===== src/rtl/mainfsm_pkg.sv =====
// Shared encodings for the multicycle ARM control path: FSM states, instruction
// op classes and the datapath mux selects that decode and the datapath also use.
package mainfsm_pkg;

  typedef enum logic [3:0] {
    S_FETCH    = 4'd0,
    S_DECODE   = 4'd1,
    S_MEMADR   = 4'd2,
    S_MEMREAD  = 4'd3,
    S_MEMWB    = 4'd4,
    S_MEMWRITE = 4'd5,
    S_EXECUTER = 4'd6,
    S_EXECUTEI = 4'd7,
    S_ALUWB    = 4'd8,
    S_BRANCH   = 4'd9,
    S_UNKNOWN  = 4'd10
  } state_e;

  localparam logic [1:0] OP_DP     = 2'b00;
  localparam logic [1:0] OP_MEM    = 2'b01;
  localparam logic [1:0] OP_BRANCH = 2'b10;

  localparam logic [1:0] SRCA_REG    = 2'b00;
  localparam logic [1:0] SRCA_PC     = 2'b01;
  localparam logic [1:0] SRCA_ALUOUT = 2'b10;

  localparam logic [1:0] SRCB_WDATA = 2'b00;
  localparam logic [1:0] SRCB_IMM   = 2'b01;
  localparam logic [1:0] SRCB_FOUR  = 2'b10;

  localparam logic [1:0] RES_ALUOUT = 2'b00;
  localparam logic [1:0] RES_DATA   = 2'b01;
  localparam logic [1:0] RES_ALU    = 2'b10;

  typedef struct packed {
    logic       irWrite;
    logic       adrSrc;
    logic [1:0] aluSrcA;
    logic [1:0] aluSrcB;
    logic [1:0] resultSrc;
    logic       nextPC;
    logic       regW;
    logic       memW;
    logic       branch;
    logic       aluOp;
    logic       illegal;
  } ctrl_t;

  localparam ctrl_t CTRL_IDLE = '0;

endpackage


===== src/rtl/mainfsm_if.sv =====
// Decode <-> main FSM bundle. No handshake: decode holds Op/Funct stable from the
// end of FETCH, and every control output is a level decoded from the current state.
interface mainfsm_if #(
  parameter int STATE_W = 4
);
  logic [1:0]         Op;
  logic [5:0]         Funct;
  logic               IRWrite;
  logic               AdrSrc;
  logic [1:0]         ALUSrcA;
  logic [1:0]         ALUSrcB;
  logic [1:0]         ResultSrc;
  logic               NextPC;
  logic               RegW;
  logic               MemW;
  logic               Branch;
  logic               ALUOp;
  logic               Illegal;
  logic [STATE_W-1:0] State;

  modport master (
    output Op, Funct,
    input  IRWrite, AdrSrc, ALUSrcA, ALUSrcB, ResultSrc, NextPC,
    input  RegW, MemW, Branch, ALUOp, Illegal, State
  );

  modport slave (
    input  Op, Funct,
    output IRWrite, AdrSrc, ALUSrcA, ALUSrcB, ResultSrc, NextPC,
    output RegW, MemW, Branch, ALUOp, Illegal, State
  );
endinterface


===== src/rtl/mainfsm_outdec.sv =====
// Moore output table: registered state -> datapath selects and raw strobes.
// Any encoding outside the defined states decodes like UNKNOWN so nothing goes X.
module mainfsm_outdec
  import mainfsm_pkg::*;
#(
  parameter int STATE_W = 4
) (
  input  logic [STATE_W-1:0] state,
  output ctrl_t              ctrl
);

  state_e cur;

  always_comb begin
    cur = S_UNKNOWN;
    if (state <= STATE_W'(S_UNKNOWN)) cur = state_e'(state[3:0]);
  end

  always_comb begin
    ctrl = CTRL_IDLE;
    case (cur)
      S_FETCH: begin
        ctrl.irWrite   = 1'b1;
        ctrl.nextPC    = 1'b1;
        ctrl.aluSrcA   = SRCA_PC;
        ctrl.aluSrcB   = SRCB_FOUR;
        ctrl.resultSrc = RES_ALU;
      end
      S_DECODE: begin
        // PC+8 is formed here so R15 reads correctly during register fetch
        ctrl.aluSrcA   = SRCA_PC;
        ctrl.aluSrcB   = SRCB_FOUR;
        ctrl.resultSrc = RES_ALU;
      end
      S_MEMADR: begin
        ctrl.aluSrcA = SRCA_REG;
        ctrl.aluSrcB = SRCB_IMM;
      end
      S_MEMREAD: begin
        ctrl.adrSrc    = 1'b1;
        ctrl.resultSrc = RES_ALUOUT;
      end
      S_MEMWB: begin
        ctrl.resultSrc = RES_DATA;
        ctrl.regW      = 1'b1;
      end
      S_MEMWRITE: begin
        ctrl.adrSrc    = 1'b1;
        ctrl.resultSrc = RES_ALUOUT;
        ctrl.memW      = 1'b1;
      end
      S_EXECUTER: begin
        ctrl.aluSrcA = SRCA_REG;
        ctrl.aluSrcB = SRCB_WDATA;
        ctrl.aluOp   = 1'b1;
      end
      S_EXECUTEI: begin
        ctrl.aluSrcA = SRCA_REG;
        ctrl.aluSrcB = SRCB_IMM;
        ctrl.aluOp   = 1'b1;
      end
      S_ALUWB: begin
        ctrl.resultSrc = RES_ALUOUT;
        ctrl.regW      = 1'b1;
      end
      S_BRANCH: begin
        ctrl.aluSrcA   = SRCA_REG;
        ctrl.aluSrcB   = SRCB_IMM;
        ctrl.resultSrc = RES_ALU;
        ctrl.branch    = 1'b1;
      end
      default: ctrl.illegal = 1'b1;
    endcase
  end

endmodule


===== src/rtl/mainfsm.sv =====
// Main control FSM of the multicycle ARM core: state register plus next-state logic.
// STATE_W must be at least 4; outputs come from mainfsm_outdec and depend only on state.
module mainfsm
  import mainfsm_pkg::*;
#(
  parameter int STATE_W = 4
) (
  input  logic       clk,
  input  logic       reset,
  mainfsm_if.slave   bus
);

  logic [STATE_W-1:0] stateQ;
  logic [STATE_W-1:0] stateD;
  state_e             cur;
  state_e             nxt;
  ctrl_t              ctrl;
  logic               unusedFunct;

  // Only I (bit 5) and L/S (bit 0) steer the sequence.
  assign unusedFunct = ^bus.Funct[4:1];

  always_ff @(posedge clk) begin
    if (reset) stateQ <= STATE_W'(S_FETCH);
    else       stateQ <= stateD;
  end

  always_comb begin
    cur = S_UNKNOWN;
    if (stateQ <= STATE_W'(S_UNKNOWN)) cur = state_e'(stateQ[3:0]);
  end

  always_comb begin
    nxt = S_UNKNOWN;
    case (cur)
      S_FETCH: nxt = S_DECODE;
      S_DECODE: begin
        case (bus.Op)
          OP_DP:     nxt = bus.Funct[5] ? S_EXECUTEI : S_EXECUTER;
          OP_MEM:    nxt = S_MEMADR;
          OP_BRANCH: nxt = S_BRANCH;
          default:   nxt = S_UNKNOWN;
        endcase
      end
      S_MEMADR:   nxt = bus.Funct[0] ? S_MEMREAD : S_MEMWRITE;
      S_MEMREAD:  nxt = S_MEMWB;
      S_MEMWB:    nxt = S_FETCH;
      S_MEMWRITE: nxt = S_FETCH;
      S_EXECUTER: nxt = S_ALUWB;
      S_EXECUTEI: nxt = S_ALUWB;
      S_ALUWB:    nxt = S_FETCH;
      S_BRANCH:   nxt = S_FETCH;
      default:    nxt = S_UNKNOWN;
    endcase
    stateD = STATE_W'(nxt);
  end

  mainfsm_outdec #(.STATE_W(STATE_W)) u_outdec (
    .state (stateQ),
    .ctrl  (ctrl)
  );

  assign bus.IRWrite   = ctrl.irWrite;
  assign bus.AdrSrc    = ctrl.adrSrc;
  assign bus.ALUSrcA   = ctrl.aluSrcA;
  assign bus.ALUSrcB   = ctrl.aluSrcB;
  assign bus.ResultSrc = ctrl.resultSrc;
  assign bus.NextPC    = ctrl.nextPC;
  assign bus.RegW      = ctrl.regW;
  assign bus.MemW      = ctrl.memW;
  assign bus.Branch    = ctrl.branch;
  assign bus.ALUOp     = ctrl.aluOp;
  assign bus.Illegal   = ctrl.illegal;
  assign bus.State     = stateQ;

endmodule

===== src/flat_wrapper.sv =====
// flat-port wrapper written by rule: the top's interface ports become plain ports
module mainfsm_flat import mainfsm_pkg::*;
#(
  parameter int STATE_W = 4
)
  (clk, reset, bus_Op, bus_Funct, bus_IRWrite, bus_AdrSrc, bus_ALUSrcA, bus_ALUSrcB, bus_ResultSrc, bus_NextPC, bus_RegW, bus_MemW, bus_Branch, bus_ALUOp, bus_Illegal, bus_State);
  mainfsm_if #(.STATE_W(STATE_W)) bus_i ();
  input  logic clk;
  input  logic reset;
  input wire logic [$bits(bus_i.Op)-1:0] bus_Op;
  input wire logic [$bits(bus_i.Funct)-1:0] bus_Funct;
  output wire logic [$bits(bus_i.IRWrite)-1:0] bus_IRWrite;
  output wire logic [$bits(bus_i.AdrSrc)-1:0] bus_AdrSrc;
  output wire logic [$bits(bus_i.ALUSrcA)-1:0] bus_ALUSrcA;
  output wire logic [$bits(bus_i.ALUSrcB)-1:0] bus_ALUSrcB;
  output wire logic [$bits(bus_i.ResultSrc)-1:0] bus_ResultSrc;
  output wire logic [$bits(bus_i.NextPC)-1:0] bus_NextPC;
  output wire logic [$bits(bus_i.RegW)-1:0] bus_RegW;
  output wire logic [$bits(bus_i.MemW)-1:0] bus_MemW;
  output wire logic [$bits(bus_i.Branch)-1:0] bus_Branch;
  output wire logic [$bits(bus_i.ALUOp)-1:0] bus_ALUOp;
  output wire logic [$bits(bus_i.Illegal)-1:0] bus_Illegal;
  output wire logic [$bits(bus_i.State)-1:0] bus_State;
  assign bus_i.Op = bus_Op;
  assign bus_i.Funct = bus_Funct;
  assign bus_IRWrite = bus_i.IRWrite;
  assign bus_AdrSrc = bus_i.AdrSrc;
  assign bus_ALUSrcA = bus_i.ALUSrcA;
  assign bus_ALUSrcB = bus_i.ALUSrcB;
  assign bus_ResultSrc = bus_i.ResultSrc;
  assign bus_NextPC = bus_i.NextPC;
  assign bus_RegW = bus_i.RegW;
  assign bus_MemW = bus_i.MemW;
  assign bus_Branch = bus_i.Branch;
  assign bus_ALUOp = bus_i.ALUOp;
  assign bus_Illegal = bus_i.Illegal;
  assign bus_State = bus_i.State;
  mainfsm #(.STATE_W(STATE_W)) u_core (.clk(clk), .reset(reset), .bus(bus_i));
endmodule

===== config.mk =====
export PLATFORM = asap7
export DESIGN_NAME = mainfsm_flat
export DESIGN_NICKNAME = d
export VERILOG_FILES = /design/src/rtl/mainfsm_pkg.sv /design/src/rtl/mainfsm_if.sv /design/src/rtl/mainfsm_outdec.sv /design/src/rtl/mainfsm.sv /design/src/flat_wrapper.sv
export SDC_FILE = /design/constraint.sdc
export NUM_CORES = 1
export LEC_CHECK = 0
export BUFFER_PORTS_ARGS = -buffer_cell BUFx2_ASAP7_75t_R
export CORE_AREA = 1 1 5.1 5.3
export CORNER = TC
export DETAILED_ROUTE_END_ITERATION = 6
export DIE_AREA = 0 0 6.1 6.3
export PLACE_DENSITY = 0.76
export SETUP_SLACK_MARGIN = 15.0
export SLEW_MARGIN = 20
export SYNTH_ARGS = -nofsm -noshare
export SYNTH_HDL_FRONTEND = slang
export SYNTH_SLANG_ARGS = --single-unit
export TNS_END_PERCENT = 5

===== constraint.sdc =====
# times in ps, capacitances in fF
create_clock -name clk -period 211 [get_ports clk]
set_clock_uncertainty 5 [all_clocks]
set_input_delay 42.2 -clock clk [delete_from_list [all_inputs] [get_ports clk]]
set_output_delay 42.2 -clock clk [all_outputs]
set_load 2 [all_outputs]

==> results of run 1 <==
-- cells by family (layout without fill, tap and decap cells) --
group | Yosys count | in the layout | synth area share [%]
flops | 4 | 4 | 21.1
buf+inv | 16 | 42 | 22.9
xor+xnor | 2 | 2 | 5.79
simple gates | 18 | 18 | 31.1
fa+ha+maj | 1 | 1 | 2.37
compound gates | 8 | 8 | 16.1
other cells | 1 | 1 | 0.789
-- power by group --
| group | switching [W] | internal [W] |
|---|---|---|
| registers | 0.00000304 | 0.0000268 |
| logic | 0.0000318 | 0.0000431 |
| clock network | 0.00000932 | 0.0000143 |
-- critical path, delay by kind of cell, from the launching register on --
kind,cells,cell delay [ps]
DFF,1,70
and+or+nand+nor,2,38
buffers and inverters,1,19
xor gates and xnor gates,1,42
-- worst max path at each step --
stage	endpoint
after floorplan	bus_ALUSrcB[0]
after global placement	bus_ALUSrcB[0]
after global routing	bus_ALUSrcB[0]
after CTS	bus_ALUSrcB[0]
final	bus_ALUSrcB[0]
after detailed placement	bus_ALUSrcB[0]
-- routing by layer --
layer	vias to the layer above	wire length, um	GRT usage, %
M2	260	43	7.87
M1	216	-	-
M4	12	20	3.21
M3	33	59	8.14
M7	-	0	0
M6	0	0	0
M5	0	8	3.26
-- timing repair --
| action | CTS | global route |
|---|---|---|
| endpoints found under the setup margin | 17 | 18 |
| gates resized for setup | 17 | 0 |
| pin swaps | 3 | 0 |
-- synthesized netlist by cell type --
cell,number
TIELOx1,1
INVx4,1
OR4x1,1
MAJx2,1
AND3x1,5
AND4x2,2
XNOR2x2,1
NAND2x1,1
INVx2,2
OR2x2,3
AOI21x1,1
BUFx6f,3
OA21x2,3
AND3x2,1
AND2x2,2
AND5x1,1
BUFx3,1
INVx1,4
XOR2x2,1
BUFx2,4
INVx3,1
OA211x2,4
DFFHQNx1,4
AND4x1,2
-- stage by stage --
stage	cells	hold WS (ps)
detailed placement	103	51.1
global placement	103	50.5
finish	106	13.2
global route	106	13.5
CTS	106	13.4
floorplan	50	31.9
-- final cells by class --
cell class / instances / area [sq um] / area share [%]
Inverter: 8 / 0.467 / 5.26
Clock buffer: 3 / 0.219 / 2.47
Multi-Input combinational cell: 29 / 3.22 / 36.3
Tie cell: 1 / 0.0437 / 0.493
Sequential cell: 4 / 1.17 / 13.2
Timing Repair Buffer: 31 / 2.87 / 32.4
Tap cell: 30 / 0.875 / 9.87
-- cells in the final DEF (no fill, tap or decap), types with 2 or more instances in the layout --
master / netlist / routed
AND3x1: 5 / 5
AND4x1: 2 / 2
AND4x2: 2 / 2
BUFx2: 4 / 12
BUFx3: 1 / 17
BUFx6f: 3 / 5
DFFHQNx1: 4 / 4
INVx1: 4 / 4
INVx2: 2 / 2
INVx4: 1 / 2
OA211x2: 4 / 4
OA21x2: 3 / 3
OR2x2: 3 / 3
==> impl_metrics.py, run 1 <==
metrics = {
    "min_path": {
        "hp-class": "input pin to flip-flop",
        "hold_depth": 2,
        "min_to": "u_core.bus.State[3]$_SDFF_PP0_",
        "hp-start": "reset",
    },
    "placed_design": {
        "post-place-ws_ps": -7.04,
        "hpwl_um": 112,
        "post_dp_cell_area_sq_um": 8.33,
        "io_buffer_count": 22,
        "place.gp.congestion": 0.509,
    },
    "route": {
        "drt-total-wl_um": 131,
        "drtPass1Iterations": 2,
        "postRouteAntennaNets": 0,
        "drt_first_iter_violations": 7,
        "routedWlPerCell_um": 1.24,
        "vias_per_cell": 4.92,
        "drc": 0,
        "vias": 521,
    },
    "floorplanning": {
        "core.rowCount": 15,
        "start_util_pct": 33.8,
        "boundaryPins": 28,
        "fp.dieW_um": 6.10,
        "die-height_um": 6.30,
        "core-area_sq_um": 16.4,
        "dieArea_sq_um": 38.4,
    },
    "global_routing": {
        "grt-ovfl-total": 0,
        "grt_pass1_vias": 552,
        "grt_usage_pct": 4.52,
        "grt_max_degree": 11,
        "grt_first_pass_wirelength_um": 214,
    },
    "timing": {
        "finalCritPeriodShare_pct": 119,
        "final.setup.worst_slack_ps": -40.8,
        "rsz0062_at_grt": "yes",
        "tns_ps": -331,
        "report.final.slew_viol_count": 0,
        "slew_headroom_pct": 82.8,
        "final-setup-viol-count": 13,
        "fmax_mhz": 3970,
        "worst_pin_slew_ps": 55.2,
        "finalHoldViolations": 0,
        "fin_crit_ps": 252,
    },
    "critical_path": {
        "arrival_ps": 205,
        "startpoint": "u_core.bus.State[0]$_SDFF_PP0_",
        "path_max_fanout": 4,
        "crit_path_max_incr_delay_ps": 70,
        "cp.required_ps": 164,
        "rr_worst_depth": 5,
        "r2r-start": "u_core.bus.State[2]$_SDFF_PP0_",
        "cp_cell_sequence": "XNOR2x2, AND3x1, OR2x2, BUFx3",
        "worstSetupPathType": "flip-flop to output pin",
        "cp_slowest_cell": "DFFHQNx1",
        "end_kind": "output pin",
        "rrSetupSlack_ps": 17,
        "r2r-end": "u_core.bus.State[1]$_SDFF_PP0_",
        "cp-start-kind": "flip-flop",
    },
    "clock_network": {
        "clock-root-buffer": "BUFx2",
        "cts_buffer_depth": 2,
        "cts_sinks": 4,
        "clkTransAtPathRegs_ps": 10,
        "postCtsHoldBufs": 0,
        "cts_htree_levels": 1,
        "cts_setup_buffers": 0,
        "cts_tree": "done",
        "cts_made_buffers": 3,
        "clock_latency_ps": 35,
    },
    "yosys": {
        "syn_area_sq_um": 5.54,
        "synth_top_area_share_pct": 21.1,
        "synth_warnings": 1,
        "yosys.area.top_type": "DFFHQNx1",
        "synth_nets": 60,
        "avgSynthCellArea_sq_um": 0.111,
        "ys_types": 24,
        "synth_area_leaders": "DFFHQNx1 21%, OA211x2 8.4%, AND3x1 7.9%, BUFx6f 7.9%, OA21x2 5.5%",
        "seq_area_frac_synth_pct": 21.1,
        "ys_ff_latch": 4,
        "postSynthCellCount": 50,
    },
    "power": {
        "p_leak_nw": 10.2,
        "vdd_drop_max_mv": 2.89,
        "p_per_area_nw_per_um2": 14500,
        "finalPower_w": 0.000128,
    },
    "final_layout": {
        "utilization_pct": 54.0,
        "area_growth_pct": 60.0,
        "postLayoutCellArea_sq_um": 8.86,
        "antennaDiodeCount": 0,
        "drive_gt1_share_pct": 73.7,
        "nNetsFinal": 88,
        "largest_reg_flops": 4,
        "nFillCells": 99,
    },
    "run_status": {
        "violations": "negative setup slack",
        "outcome": "complete, but fails checks",
    },
    "job": {
        "drv_cap": 0,
    },
}
No activity file was read; power rests on OpenSTA's default activity.
==> run 2, diff against run 1 <==
- SETUP_SLACK_MARGIN: 15.0 -> 50.0
==> run 2 against run 1 <==
  * Fmax about the same
  * Global-route usage unchanged
  * Largest cell class unchanged
  * The flow still finishes with violations (negative setup slack)
  * Setup slack about the same
  * First-iteration DRC count up 110%
==> impl_metrics.py, run 2 (synthesized netlist as in run 1, its figures left out) <==
metrics = {
    "clock_network": {
        "postCtsHoldBufs": 0,
        "cts_tree": "done",
        "cts_sinks": 4,
        "clock_latency_ps": 35,
        "cts_setup_buffers": 0,
        "clkTransAtPathRegs_ps": 10,
        "cts_htree_levels": 1,
        "cts_buffer_depth": 2,
        "clock-root-buffer": "BUFx2",
        "cts_made_buffers": 3,
    },
    "final_layout": {
        "nFillCells": 99,
        "largest_reg_flops": 4,
        "drive_gt1_share_pct": 73.7,
        "antennaDiodeCount": 0,
        "mostFrequentLayoutCells": "17 x BUFx3, 12 x BUFx2, 5 x AND3x1, 5 x BUFx6f",
        "area_growth_pct": 60.0,
        "final_common_cell": "BUFx3",
        "nNetsFinal": 88,
        "finalNonFillerCells": 106,
    },
    "global_routing": {
        "grt_first_pass_wirelength_um": 214,
        "grt_usage_pct": 4.52,
        "grt_max_degree": 11,
        "grt-ovfl-total": 0,
        "grt_pass1_vias": 552,
    },
    "timing": {
        "final.setup.worst_slack_ps": -40.8,
        "fin_crit_ps": 252,
        "report.final.slew_viol_count": 0,
        "fmax_mhz": 3970,
        "rsz0062_at_grt": "yes",
        "final-setup-viol-count": 13,
        "worst_pin_slew_ps": 55.2,
        "finalHoldViolations": 0,
        "slew_headroom_pct": 82.8,
        "finalCritPeriodShare_pct": 119,
    },
    "power": {
        "p_leak_nw": 10.2,
        "vdd_drop_max_mv": 2.88,
        "p_per_area_nw_per_um2": 14500,
    },
    "floorplanning": {
        "core.rowCount": 15,
        "dieArea_sq_um": 38.4,
        "fp.dieW_um": 6.10,
        "start_util_pct": 33.8,
        "core-area_sq_um": 16.4,
        "boundaryPins": 28,
        "die-height_um": 6.30,
    },
    "route": {
        "drc": 0,
        "drtPass1Iterations": 2,
        "drt_first_iter_violations": 15,
        "drt-total-wl_um": 130,
        "vias": 525,
        "postRouteAntennaNets": 0,
        "routedWlPerCell_um": 1.23,
        "vias_per_cell": 4.95,
    },
    "placed_design": {
        "post-place-ws_ps": -7.04,
        "hpwl_um": 112,
        "dp_cells": 103,
        "io_buffer_count": 22,
        "place.gp.congestion": 0.509,
    },
    "min_path": {
        "hp-start": "reset",
        "hp-class": "input pin to flip-flop",
    },
    "critical_path": {
        "cp.required_ps": 164,
        "worstSetupPathType": "flip-flop to output pin",
        "end_kind": "output pin",
        "cp-start-kind": "flip-flop",
        "arrival_ps": 205,
        "rrSetupSlack_ps": 17,
        "r2r-start": "u_core.bus.State[2]$_SDFF_PP0_",
        "path_max_fanout": 4,
        "startpoint": "u_core.bus.State[0]$_SDFF_PP0_",
    },
    "job": {
        "drv_cap": 0,
    },
    "run_status": {
        "outcome": "complete, but fails checks",
        "violations": "negative setup slack",
    },
}
## run 2: final timing paths
check | endpoint | cells past startpoint
setup reg to reg | u_core.bus.State[1]$_SDFF_PP0_ | 5
hold / removal | u_core.bus.State[3]$_SDFF_PP0_ | 2
hold reg to reg | u_core.bus.State[3]$_SDFF_PP0_ | 3
setup / recovery | bus_ALUSrcB[0] | 4
## run 2: worst max-delay path, stage by stage, from the launching register on
cell and delay, ps:
DFFHQNx1 70, XNOR2x2 42, AND3x1 17, OR2x2 22
BUFx3 19
## run 2: per-stage QoR
step                      power [W]  hold slack (ps)  util (%)  TNS (ps)  instance area (sq um)
after detailed placement   0.000100             51.1      50.8     -10.4                   8.33
after floorplan           0.0000859             31.9         -         0                   5.79
after global placement    0.0000996             50.5      50.8     -7.35                   8.33
final                      0.000128             13.2      54.0      -330                   8.86
after CTS                  0.000129             13.4      54.0      -342                   8.86
after global routing       0.000133             13.5      54.0      -405                   8.86
## run 2: metal layers
metal | share of wire, % | global-route usage (%) | routed length (um)
M2 | 32 | 7.87 | 42
M3 | 45 | 8.14 | 58
M4 | 16 | 3.21 | 21
M5 | 6.2 | 3.26 | 8
M6 | 0 | 0 | 0
M7 | 0 | 0 | 0
## run 2: timing repair
| item | in CTS | in global routing |
|---|---|---|
| setup endpoints to repair | 21 | 21 |
| pin swaps | 3 | 0 |
| resized for setup | 17 | 0 |
## run 2: power by group
| part | switching, W | total, W | internal [W] |
|---|---|---|---|
| clock network | 0.00000932 | 0.0000236 | 0.0000143 |
| logic | 0.0000317 | 0.0000748 | 0.0000431 |
| registers | 0.00000304 | 0.0000299 | 0.0000268 |
| total | 0.0000441 | 0.000128 | 0.0000842 |
## run 2: final cells by class
class                           instances  area, sq um  share of cell area [%]
Timing Repair Buffer                   31         2.87                    32.4
Multi-Input combinational cell         29         3.22                    36.3
Clock buffer                            3        0.219                    2.47
Sequential cell                         4         1.17                    13.2
Tap cell                               30        0.875                    9.87
Tie cell                                1       0.0437                   0.493
Inverter                                8        0.467                    5.26
==> run 3, diff against run 2 <==
- RECOVER_POWER: default -> 100
==> run 3 against run 2 <==
  * Largest power group unchanged
  * Die area is the same
  * Critical path type unchanged
  * The run still ends with negative setup slack unresolved
  * Clock-buffer cell count unchanged
  * Fmax about the same
  * Sequential share of layout area rose by 0.065 points
  * Combinational power down 0.7%
  * Sequential power about the same
  * Global-route usage unchanged
  * Register-to-register slack worse by 4 ps
  * Critical endpoint unchanged
  * Flip-flop and latch count unchanged
  * Setup slack got worse by 0.062 ps
  * Critical path depth unchanged
==> impl_metrics.py, run 3 (synthesized netlist as in run 1, its figures left out) <==
metrics = {
    "run_status": {
        "outcome": "complete, but fails checks",
        "violations": "negative setup slack",
    },
    "route": {
        "drtPass1Iterations": 2,
        "m4WireLength_um": 20,
        "drt-total-wl_um": 131,
        "m2_length_um": 43,
        "vias": 518,
        "vias_per_cell": 4.89,
        "drt_first_iter_violations": 10,
        "routedWlPerCell_um": 1.24,
        "drc": 0,
        "postRouteAntennaNets": 0,
        "m3_length_um": 59,
    },
    "min_path": {
        "hold_depth": 2,
        "hp-class": "input pin to flip-flop",
        "min_to": "u_core.bus.State[3]$_SDFF_PP0_",
        "hp-start": "reset",
    },
    "critical_path": {
        "path_max_fanout": 4,
        "cp-start-kind": "flip-flop",
        "cp_cell_sequence": "XNOR2x2, AND3x1, OR2x2, BUFx3",
        "crit_path_max_incr_delay_ps": 70,
        "worstSetupPathType": "flip-flop to output pin",
        "end_kind": "output pin",
        "rr_worst_depth": 5,
        "arrival_ps": 205,
        "rrSetupSlack_ps": 13,
        "cp_slowest_cell": "DFFHQNx1",
        "r2r-end": "u_core.bus.State[1]$_SDFF_PP0_",
        "r2r-start": "u_core.bus.State[2]$_SDFF_PP0_",
        "cp.required_ps": 164,
    },
    "global_routing": {
        "grt_pass1_vias": 552,
        "grt-ovfl-total": 0,
        "grt_usage_pct": 4.52,
        "grt_first_pass_wirelength_um": 214,
        "grt_max_degree": 11,
    },
    "final_layout": {
        "multi_input_area_sq_um": 3.22,
        "mostFrequentLayoutCells": "15 x BUFx3, 14 x BUFx2, 5 x INVx1, 5 x AND3x1, 5 x BUFx6f",
        "nNetsFinal": 88,
        "drive_gt1_share_pct": 72.4,
        "nFillCells": 99,
        "area_growth_pct": 59.2,
        "finalNonFillerCells": 106,
        "seq_area_sq_um": 1.17,
        "antennaDiodeCount": 0,
        "largest_reg_flops": 4,
        "final_common_cell": "BUFx3",
    },
    "placed_design": {
        "hpwl_um": 112,
        "dp_cells": 103,
        "place.gp.congestion": 0.509,
        "io_buffer_count": 22,
    },
    "floorplanning": {
        "boundaryPins": 28,
        "fp.dieW_um": 6.10,
        "dieArea_sq_um": 38.4,
        "core.rowCount": 15,
        "start_util_pct": 33.8,
        "core-area_sq_um": 16.4,
        "die-height_um": 6.30,
    },
    "power": {
        "finalPower_w": 0.000128,
        "vdd_drop_max_mv": 2.88,
        "p_per_area_nw_per_um2": 14500,
        "p_leak_nw": 10.0,
    },
    "timing": {
        "rsz0062_at_grt": "yes",
        "report.final.slew_viol_count": 0,
        "slew_headroom_pct": 82.7,
        "fin_crit_ps": 252,
        "worst_pin_slew_ps": 55.2,
        "final.setup.worst_slack_ps": -40.9,
        "final-setup-viol-count": 14,
        "finalHoldViolations": 0,
        "finalCritPeriodShare_pct": 119,
        "fmax_mhz": 3970,
    },
    "clock_network": {
        "cts_made_buffers": 3,
        "cts_setup_buffers": 0,
        "postCtsHoldBufs": 0,
        "clkTransAtPathRegs_ps": 10,
        "clock_latency_ps": 35,
        "cts_sinks": 4,
        "clock-root-buffer": "BUFx2",
        "cts_buffer_depth": 2,
        "cts_tree": "done",
        "cts_htree_levels": 1,
    },
    "job": {
        "drv_cap": 0,
    },
}
-- run 3: per-layer routing --
layer / part of all wire [%] / vias to the layer above / track usage, %
M1: - / 216 / -
M6: 0 / 0 / 0
M2: 33 / 257 / 7.87
M5: 6.1 / 0 / 3.26
M7: 0 / - / 0
M3: 45 / 33 / 8.14
M4: 15 / 12 / 3.21
-- run 3: repair_timing --
action,CTS,global route
setup endpoints to repair,21,21
resized for setup,17,0
pin swaps,3,0
-- run 3: stage by stage --
stage	utilization (%)	TNS, ps	area, sq um	hold WS (ps)	setup slack [ps]
after global routing	53.8	-407	8.82	13.5	-46.6
final	53.8	-326	8.82	13.2	-40.9
after CTS	54.0	-342	8.86	13.4	-42.1
after global placement	50.8	-7.35	8.33	50.5	-5.91
after detailed placement	50.8	-10.4	8.33	51.1	-7.04
after floorplan	-	0	5.79	31.9	7.29
-- run 3: area by class of cell --
cell class	count	area share (%)
Clock buffer	3	2.48
Sequential cell	4	13.2
Multi-Input combinational cell	29	36.5
Inverter	8	5.12
Tap cell	30	9.92
Tie cell	1	0.496
Timing Repair Buffer	31	32.2
-- run 3: power breakdown --
part	switching (W)	internal, W	total (W)
sequential	0.00000294	0.0000268	0.0000298
combinational	0.0000317	0.0000426	0.0000743
clock	0.00000932	0.0000143	0.0000236
-- run 3: worst max-delay path by stage --
stage                                   start              to  slack [ps]
5_1_grt        u_core.bus.State[0]$_SDFF_PP0_  bus_ALUSrcB[0]         -47
3_5_place_dp   u_core.bus.State[0]$_SDFF_PP0_  bus_ALUSrcB[0]          -7
6_report       u_core.bus.State[0]$_SDFF_PP0_  bus_ALUSrcB[0]         -41
3_3_place_gp   u_core.bus.State[0]$_SDFF_PP0_  bus_ALUSrcB[0]          -6
2_1_floorplan  u_core.bus.State[2]$_SDFF_PP0_  bus_ALUSrcB[0]           7
4_1_cts        u_core.bus.State[0]$_SDFF_PP0_  bus_ALUSrcB[0]         -42
-- run 3: worst max-delay path, delay by kind of cell (launching register included) --
kind          cells  cell delay (ps)
xor+xnor          1               42
flops             1               70
simple gates      2               38
buf+inv           1               19
